### src/rtl/aes128_rand_pair_dist_if.sv
// Handshake bundle for the randomness pair distributor.
// Optional abort_i exists only when AES128_PAIR_DIST_ABORT_EN is defined.
//
// Valid/ready rule used on both streams: a word transfers on a rising clock edge
// exactly when valid and ready are both high in the cycle before that edge. The
// producer holds data stable while valid is high and ready is low. The
// distributor's in_ready_o depends combinationally on out_ready_i only.
interface aes128_rand_pair_dist_if #(
    parameter int NUM_SHARES = 3,
    parameter int WIDTH      = 8
);
    localparam int N_QUAD = NUM_SHARES * (NUM_SHARES - 1) / 2;
    localparam int IW_RAW = $clog2(NUM_SHARES);
    localparam int KW_RAW = $clog2(N_QUAD);
    localparam int IW     = (IW_RAW < 1) ? 1 : IW_RAW;
    localparam int KW     = (KW_RAW < 1) ? 1 : KW_RAW;

    logic             start_i;
    logic [WIDTH-1:0] in_rand_i;
    logic             in_valid_i;
    logic             in_ready_o;
    logic [WIDTH-1:0] out_rand_o;
    logic [IW-1:0]    out_i_o;
    logic [IW-1:0]    out_j_o;
    logic [KW-1:0]    out_k_o;
    logic             out_last_o;
    logic             out_valid_o;
    logic             out_ready_i;
    logic             busy_o;
    logic             done_o;
    logic [1:0]       state_o;
`ifdef AES128_PAIR_DIST_ABORT_EN
    logic             abort_i;
`endif

    modport slave (
        input  start_i, in_rand_i, in_valid_i, out_ready_i,
`ifdef AES128_PAIR_DIST_ABORT_EN
        input  abort_i,
`endif
        output in_ready_o, out_rand_o, out_i_o, out_j_o, out_k_o,
        output out_last_o, out_valid_o, busy_o, done_o, state_o
    );

    modport master (
        output start_i, in_rand_i, in_valid_i, out_ready_i,
`ifdef AES128_PAIR_DIST_ABORT_EN
        output abort_i,
`endif
        input  in_ready_o, out_rand_o, out_i_o, out_j_o, out_k_o,
        input  out_last_o, out_valid_o, busy_o, done_o, state_o
    );
endinterface

### src/rtl/aes128_rand_pair_dist.sv
// Randomness distributor for the masked AES datapath.
// Walks all unordered share pairs (i,j), i<j, in dense order
// (0,1),(0,2)..(0,N-1),(1,2)..(N-2,N-1) and tags each accepted fresh-random
// word with its pair and running index k. One batch per start_i.
// Optional feature: define AES128_PAIR_DIST_ABORT_EN to add abort_i, which
// drops the batch in RUN/DRAIN without a done_o pulse.
// state_o exposes the FSM encoding: 0 IDLE, 1 RUN, 2 DRAIN.
module aes128_rand_pair_dist #(
    parameter int NUM_SHARES = 3,
    parameter int WIDTH      = 8
) (
    input logic                   clk_i,
    input logic                   rst_i,
    aes128_rand_pair_dist_if.slave bus
);
    localparam int N_QUAD = NUM_SHARES * (NUM_SHARES - 1) / 2;
    localparam int IW_RAW = $clog2(NUM_SHARES);
    localparam int KW_RAW = $clog2(N_QUAD);
    localparam int IW     = (IW_RAW < 1) ? 1 : IW_RAW;
    localparam int KW     = (KW_RAW < 1) ? 1 : KW_RAW;

    if (NUM_SHARES < 2) begin : g_bad_num_shares
        $error("aes128_rand_pair_dist: NUM_SHARES must be >= 2");
    end

    typedef enum logic [1:0] {
        IDLE  = 2'd0,
        RUN   = 2'd1,
        DRAIN = 2'd2
    } state_t;

    state_t           state_q;
    state_t           state_d;

    logic [IW-1:0]    i_q;
    logic [IW-1:0]    j_q;
    logic [KW-1:0]    k_q;

    logic [WIDTH-1:0] out_rand_q;
    logic [IW-1:0]    out_i_q;
    logic [IW-1:0]    out_j_q;
    logic [KW-1:0]    out_k_q;
    logic             out_last_q;
    logic             out_valid_q;
    logic             done_q;

    logic             busy;
    logic             in_ready;
    logic             accept;
    logic             out_hs;
    logic             k_last;
    logic             j_top;
    logic             abort;

`ifdef AES128_PAIR_DIST_ABORT_EN
    // Abort only has meaning while a batch is in flight.
    assign abort = bus.abort_i && (state_q != IDLE);
`else
    assign abort = 1'b0;
`endif

    assign accept = bus.in_valid_i && in_ready;
    assign out_hs = out_valid_q && bus.out_ready_i;
    assign k_last = (k_q == KW'(N_QUAD - 1));
    assign j_top  = (j_q == IW'(NUM_SHARES - 1));

    // State register.
    always_ff @(posedge clk_i) begin
        if (rst_i) begin
            state_q <= IDLE;
        end else begin
            state_q <= state_d;
        end
    end

    // Next-state: start opens a batch, the last accept drains, the last output handshake closes it.
    always_comb begin
        state_d = state_q;
        case (state_q)
            IDLE:    if (bus.start_i) state_d = RUN;
            RUN:     if (accept && k_last) state_d = DRAIN;
            DRAIN:   if (out_hs && out_last_q) state_d = IDLE;
            default: state_d = IDLE;
        endcase
        if (abort) state_d = IDLE;
    end

    // State-derived outputs; the input side opens whenever the output register can take a word.
    always_comb begin
        busy     = (state_q != IDLE);
        in_ready = (state_q == RUN) && (!out_valid_q || bus.out_ready_i);
    end

    // Pair walker: step (i,j,k) on every accepted word, back to (0,1,0) after the final pair.
    always_ff @(posedge clk_i) begin
        if (rst_i || abort) begin
            i_q <= '0;
            j_q <= IW'(1);
            k_q <= '0;
        end else if (accept) begin
            if (k_last) begin
                i_q <= '0;
                j_q <= IW'(1);
                k_q <= '0;
            end else begin
                if (j_top) begin
                    i_q <= i_q + IW'(1);
                    j_q <= i_q + IW'(2);
                end else begin
                    j_q <= j_q + IW'(1);
                end
                k_q <= k_q + KW'(1);
            end
        end
    end

    // Output register: load word with pre-step tag on accept, clear valid on a lone handshake.
    always_ff @(posedge clk_i) begin
        if (rst_i) begin
            out_rand_q  <= '0;
            out_i_q     <= '0;
            out_j_q     <= '0;
            out_k_q     <= '0;
            out_last_q  <= 1'b0;
            out_valid_q <= 1'b0;
        end else if (abort) begin
            out_valid_q <= 1'b0;
        end else if (accept) begin
            out_rand_q  <= bus.in_rand_i;
            out_i_q     <= i_q;
            out_j_q     <= j_q;
            out_k_q     <= k_q;
            out_last_q  <= k_last;
            out_valid_q <= 1'b1;
        end else if (out_hs) begin
            out_valid_q <= 1'b0;
        end
    end

    // Completion pulse one cycle after the last pair leaves; an abort suppresses it.
    always_ff @(posedge clk_i) begin
        if (rst_i) begin
            done_q <= 1'b0;
        end else begin
            done_q <= !abort && (state_q == DRAIN) && out_hs && out_last_q;
        end
    end

    assign bus.in_ready_o  = in_ready;
    assign bus.out_rand_o  = out_rand_q;
    assign bus.out_i_o     = out_i_q;
    assign bus.out_j_o     = out_j_q;
    assign bus.out_k_o     = out_k_q;
    assign bus.out_last_o  = out_last_q;
    assign bus.out_valid_o = out_valid_q;
    assign bus.busy_o      = busy;
    assign bus.done_o      = done_q;
    assign bus.state_o     = state_q;
endmodule

### src/flat_wrapper.sv
// flat-port wrapper written by rule: the top's interface ports become plain ports
module aes128_rand_pair_dist_flat 
#(
    parameter int NUM_SHARES = 3,
    parameter int WIDTH      = 8
)
  (clk_i, rst_i, bus_start_i, bus_in_rand_i, bus_in_valid_i, bus_out_ready_i, bus_in_ready_o, bus_out_rand_o, bus_out_i_o, bus_out_j_o, bus_out_k_o, bus_out_last_o, bus_out_valid_o, bus_busy_o, bus_done_o, bus_state_o);
  aes128_rand_pair_dist_if #(.NUM_SHARES(NUM_SHARES), .WIDTH(WIDTH)) bus_i ();
  input logic clk_i;
  input logic rst_i;
  input wire logic [$bits(bus_i.start_i)-1:0] bus_start_i;
  input wire logic [$bits(bus_i.in_rand_i)-1:0] bus_in_rand_i;
  input wire logic [$bits(bus_i.in_valid_i)-1:0] bus_in_valid_i;
  input wire logic [$bits(bus_i.out_ready_i)-1:0] bus_out_ready_i;
  output wire logic [$bits(bus_i.in_ready_o)-1:0] bus_in_ready_o;
  output wire logic [$bits(bus_i.out_rand_o)-1:0] bus_out_rand_o;
  output wire logic [$bits(bus_i.out_i_o)-1:0] bus_out_i_o;
  output wire logic [$bits(bus_i.out_j_o)-1:0] bus_out_j_o;
  output wire logic [$bits(bus_i.out_k_o)-1:0] bus_out_k_o;
  output wire logic [$bits(bus_i.out_last_o)-1:0] bus_out_last_o;
  output wire logic [$bits(bus_i.out_valid_o)-1:0] bus_out_valid_o;
  output wire logic [$bits(bus_i.busy_o)-1:0] bus_busy_o;
  output wire logic [$bits(bus_i.done_o)-1:0] bus_done_o;
  output wire logic [$bits(bus_i.state_o)-1:0] bus_state_o;
  assign bus_i.start_i = bus_start_i;
  assign bus_i.in_rand_i = bus_in_rand_i;
  assign bus_i.in_valid_i = bus_in_valid_i;
  assign bus_i.out_ready_i = bus_out_ready_i;
  assign bus_in_ready_o = bus_i.in_ready_o;
  assign bus_out_rand_o = bus_i.out_rand_o;
  assign bus_out_i_o = bus_i.out_i_o;
  assign bus_out_j_o = bus_i.out_j_o;
  assign bus_out_k_o = bus_i.out_k_o;
  assign bus_out_last_o = bus_i.out_last_o;
  assign bus_out_valid_o = bus_i.out_valid_o;
  assign bus_busy_o = bus_i.busy_o;
  assign bus_done_o = bus_i.done_o;
  assign bus_state_o = bus_i.state_o;
  aes128_rand_pair_dist #(.NUM_SHARES(NUM_SHARES), .WIDTH(WIDTH)) u_core (.clk_i(clk_i), .rst_i(rst_i), .bus(bus_i));
endmodule
### config.mk
export PLATFORM = ihp-sg13g2
export DESIGN_NAME = aes128_rand_pair_dist_flat
export DESIGN_NICKNAME = d
export VERILOG_FILES = /design/src/rtl/aes128_rand_pair_dist_if.sv /design/src/rtl/aes128_rand_pair_dist.sv /design/src/flat_wrapper.sv
export SDC_FILE = /design/constraint.sdc
export NUM_CORES = 1
export LEC_CHECK = 0
export BUFFER_PORTS_ARGS = -buffer_cell sg13g2_buf_2
export CAP_MARGIN = 20
export CORE_MARGIN = 17
export CORE_UTILIZATION = 30
export DETAILED_ROUTE_END_ITERATION = 8
export PLACE_DENSITY = 0.54
export SLEW_MARGIN = 30
export SYNTH_ARGS = -nofsm -noshare
export SYNTH_HDL_FRONTEND = slang
export SYNTH_SLANG_ARGS = --single-unit
export TNS_END_PERCENT = 20
### constraint.sdc
create_clock -name clk_i -period 1.5 [get_ports clk_i]
set_clock_uncertainty 0.2 [all_clocks]
set_input_delay 0.3 -clock clk_i [delete_from_list [all_inputs] [get_ports clk_i]]
set_output_delay 0.3 -clock clk_i [all_outputs]
set_load 0.05 [all_outputs]
After elaboration in Yosys (flattened, before gate mapping)
Index checks and enable logic that the tools add are counted.
- $add $sub $neg: 4
- equality and inequality tests: 7
- muxes and demuxes: 11
- reductions and logical operators: 15
- operator list (cell ; number):
    two-way mux 2 bit ; 8
    logical AND 1 bit ; 7
    adder 2 x 1 -> 2 bit, second input constant ; 3
    equality test 2 bit, second input constant ; 3
    case mux 2 bit (3 select lines) ; 1
    nonzero test 2 bit ; 3
    inequality test 2 x 1 -> 1 bit, second input constant ; 2
    AND reduction 3 bit ; 1
    adder 2 bit, second input constant ; 1
    equality test 2 x 1 -> 1 bit, second input constant ; 1
    zero test 2 bit ; 1
    two-way mux 1 bit ; 2
    inequality test 2 bit, second input constant ; 1
    AND reduction 2 bit ; 1
    zero test 1 bit ; 1
    logical OR 1 bit ; 1
- register bits after elaboration: 25
- output and inout bits: 21
- logic and storage cells: 48

Logic depth before layout (Yosys ltp)
- depth after elaboration: 7
- mapped depth: 6

Worst setup path before layout
Ideal clock, no wire load.
- path type: reg2reg
- from: reg u_core.state_q[0], in the netlist u_core.bus.state_o[0]
- to: reg u_core.i_q[1]
- setup time: 0.126 ns
- arrival time: 0.953 ns
- required time: 1.174 ns
- setup slack: 0.221 ns
- cell stages (with the launch flop): 6
- buffers on the path: 1
- period minus slack after synthesis: 1.279 ns
- cell sequence: dfrbpq_1 nor2b_2 nand3_1 buf_4 or4_1 a21oi_1
- longest elaborated chain between the ends: 4
- ends and longest elaborated chain (what ; line ; source):
    start: declaration ; aes128_rand_pair_dist.sv:32 ; state_t state_q;
    start signal: assignment ; aes128_rand_pair_dist.sv:72 ; state_q <= state_d;
    equality test 2 x 1 -> 1 bit ; aes128_rand_pair_dist.sv:91 ; in_ready = (state_q == RUN) && (!out_valid_q || bus.out_ready_i);
    logical AND 1 bit ; aes128_rand_pair_dist.sv:91 ;
    logical AND 1 bit ; aes128_rand_pair_dist.sv:62 ; assign accept = bus.in_valid_i && in_ready;
    AND reduction 2 bit (no line) ; - ;
    end signal: assignment ; aes128_rand_pair_dist.sv:107 ; i_q <= i_q + IW'(1);
    end: declaration ; aes128_rand_pair_dist.sv:35 ; logic [IW-1:0] i_q;
No other way between the ends.
A chain may end at the register's enable or synchronous reset.

Final worst setup path
- from: reg u_core.state_q[0], in the netlist u_core.bus.state_o[0]
- to: out bus_in_ready_o
- longest elaborated chain between the ends: 2
- ends and longest elaborated chain (what ; line ; source):
    equality test 2 x 1 -> 1 bit ; aes128_rand_pair_dist.sv:91 ;
    logical AND 1 bit ; aes128_rand_pair_dist.sv:91 ;
    end: declaration ; flat_wrapper.sv:15 ; output wire logic [$bits(bus_i.in_ready_o)-1:0] bus_in_ready_o;
No other way between the ends.

==> run metrics <==
run status=finished clean; Final GP Congestion=0.488; Leakage=252 nW; Clk pin slew, worst setup/hold paths=0.05 ns; DPL Wire Length=3180 um; number of max-cap violations=0; Crit Reg-Reg Startpoint=u_core.bus.state_o[0]; DRT iter0 DRCs=58; gate count after technology mapping=122; most heavily used metal layer in global routing=Metal2; initial cell density of the core=31.8%; post_cts resized=0; Metal4 capacity usage during global routing=0%; shortest clock period the worst path allows after layout=1.30 ns; most instantiated flip-flop cell in the synthesis netlist=dfrbpq_1; Critical Path Start Type=register; share of the clock period used by the worst path after layout=87.0%; top achievable clock speed=0.766 GHz; number of max-fanout violations in the final report=0; CTS tree=built; hold violation total from the final report=0; Metal2 layer usage reported by global route=10.6%; Root Buffer=buf_4; global-route wire length before repair=6220 um; slack of the worst reg-to-reg path=0.24 ns; startpoint of the most critical setup path=u_core.bus.state_o[0]; Metal3 usage in global routing=6.25%; DRC=0; final setup fails=0; Post-Route Setup TNS=0 ns; Detail Route Metal4 WL=11 um; final-stage net count=202; count of hold buffers inserted by post-cts repair=0; fin area=0.00266 sq mm; average instance area after synthesis=17.2 sq um; max-slew violations=0; sequential element share of the synthesized area=58.5%; count of port buffers added during placement=33; commonest non-fill, non-tap cells in the layout=nand2_1, buf_2, dfrbpq_1, tiehi, a21oi_1; average wire length per cell after detail routing=20.5 um; nature of the critical path endpoint=output port; end of the worst register-to-register path=u_core.i_q[1]; number of antenna cells inserted=0; Critical Path Fanout Max=6; worst setup path end=bus_in_ready_o; Detail Route Metal3 WL=1730 um; area of the die=0.0138 sq mm; post-synthesis instance area=0.00209 sq mm; die extent in y=118 um; Skew-Pair Late Insertion Delay=0.19 ns; cells on worst reg2reg path=5; synth unique cells=25; hold crit path type=primary input to register; drt pass-1 iters=4; width of the die=118 um; critical path class=register to output port; number of buffers on the longest clock path=2; Detail Route Antenna Nets=0; CTS buffer count=5; sum of routed wire length over all layers=3900 um; fraction of final layout cells with drive strength greater than 1=21.6%; number of storage elements in the synthesis netlist=25; cell area after placement=0.00257 sq mm; setup repair after global routing missed its margin=false; Peak supply drop=5.56 mV; vias in the first global route=995; number of setup buffers added after CTS=0; total core area=0.00659 sq mm; number of antenna violations at the first check in global routing=0; required time of the critical path=1.00 ns; Tot GR Track Use=4.08%; data arrival time of the worst path=0.80 ns; total global routing overflow=0; tap cells=0; headroom to the max-slew limit=91.1%; wire length the detailed router placed on Metal2=2150 um; I/O pin count=34; number of clock sinks=25; Site Rows=21; number of H-tree levels=2; largest net degree at the start of global routing=9; number of warnings printed during yosys synthesis=1; power density of the placed cells=497 mW/mm^2; Least-Margin Pin Slew=0.223 ns; area grow syn2layout=27.1%; total vias in the final route=964; number of vias per cell after detailed routing=5.07
==> how the worst min path moves through the flow <==
stage                                   from                        to  slack [ns]  cells after the start
floorplan                      u_core.i_q[1]     u_core.bus.out_i_o[1]        0.09                      2
finish                                 rst_i     u_core.bus.out_last_o        0.06                      2
CTS                                    rst_i     u_core.bus.out_last_o        0.05                      2
global route                           rst_i     u_core.bus.out_last_o        0.05                      2
global placement    u_core.bus.out_rand_o[5]  u_core.bus.out_rand_o[5]        0.09                      2
detailed placement  u_core.bus.out_rand_o[2]  u_core.bus.out_rand_o[2]        0.09                      2
==> layout make-up <==
cell class,instances,area [sq um]
Fill cell,432,3930
Clock inverter,3,16.3
Tie cell,25,181
Timing Repair Buffer,44,412
Inverter,4,21.8
Clock buffer,5,72.6
Multi-Input combinational cell,84,733
Sequential cell,25,1220
==> where the power goes <==
part | internal, W | switching [W] | total [W]
logic | 0.0000410 | 0.0000722 | 0.000113
registers | 0.000920 | 0.0000101 | 0.000930
clock network | 0.000129 | 0.000150 | 0.000280
==> through the flow <==
stage / utilization [%] / power, W / hold WS (ns) / worst slack (ns) / instances
final: 40.4 / 0.00132 / 0.0573 / 0.195 / 190
after global routing: 40.4 / 0.00137 / 0.0502 / 0.120 / 190
after CTS: 40.4 / 0.00133 / 0.0498 / 0.181 / 190
after detailed placement: 39.0 / 0.00106 / 0.0949 / 0.146 / 182
after global placement: 39.0 / 0.00105 / 0.0865 / 0.157 / 182
after floorplan: - / 0.00102 / 0.0939 / 0.221 / 146
==> sequential cells by signal (all words and copies together), names as in the netlist, 2 cells and up <==
signal	count
u_core.k_q	2
u_core.bus.out_rand_o	8
u_core.bus.out_i_o	2
u_core.bus.out_k_o	2
u_core.bus.out_j_o	2
u_core.i_q	2
u_core.j_q	2
u_core.bus.state_o	2
==> cell families after synthesis <==
kind of cell,share of synthesized area (%)
AO/OA/AOI/OAI,12.1
other,0.347
AND/OR/NAND/NOR,22.9
buffers and inverters,6.15
flip-flops,58.5
==> Yosys cell counts (2+ instances only) <==
| library cell | n | area (sq um) |
|---|---|---|
| nor2b_1 | 2 | 18.1 |
| buf_4 | 2 | 29.0 |
| inv_1 | 4 | 21.8 |
| dfrbpq_1 | 25 | 1220 |
| or2_1 | 2 | 18.1 |
| o21ai_1 | 4 | 36.3 |
| a21oi_1 | 24 | 218 |
| nand3_1 | 2 | 18.1 |
| nor3_1 | 2 | 18.1 |
| nor2_1 | 2 | 14.5 |
| nand3b_1 | 2 | 25.4 |
| nand4_1 | 2 | 21.8 |
| buf_8 | 2 | 47.2 |
| nand2_1 | 33 | 240 |
| nand2b_1 | 2 | 18.1 |
| buf_1 | 3 | 21.8 |
==> metal layers <==
layer / up-vias / part of all wire (%)
Metal1: 535 / -
Metal2: 427 / 55
Metal3: 2 / 44
Metal4: 0 / 0.28
Metal5: - / 0
==> worst max-delay path: stages, from the launching register on <==
cell and delay [ns]:
dfrbpq_1 0.22, nor2b_2 0.14, and2_1 0.10, buf_2 0.14
(Power assumes the default switching activity.)
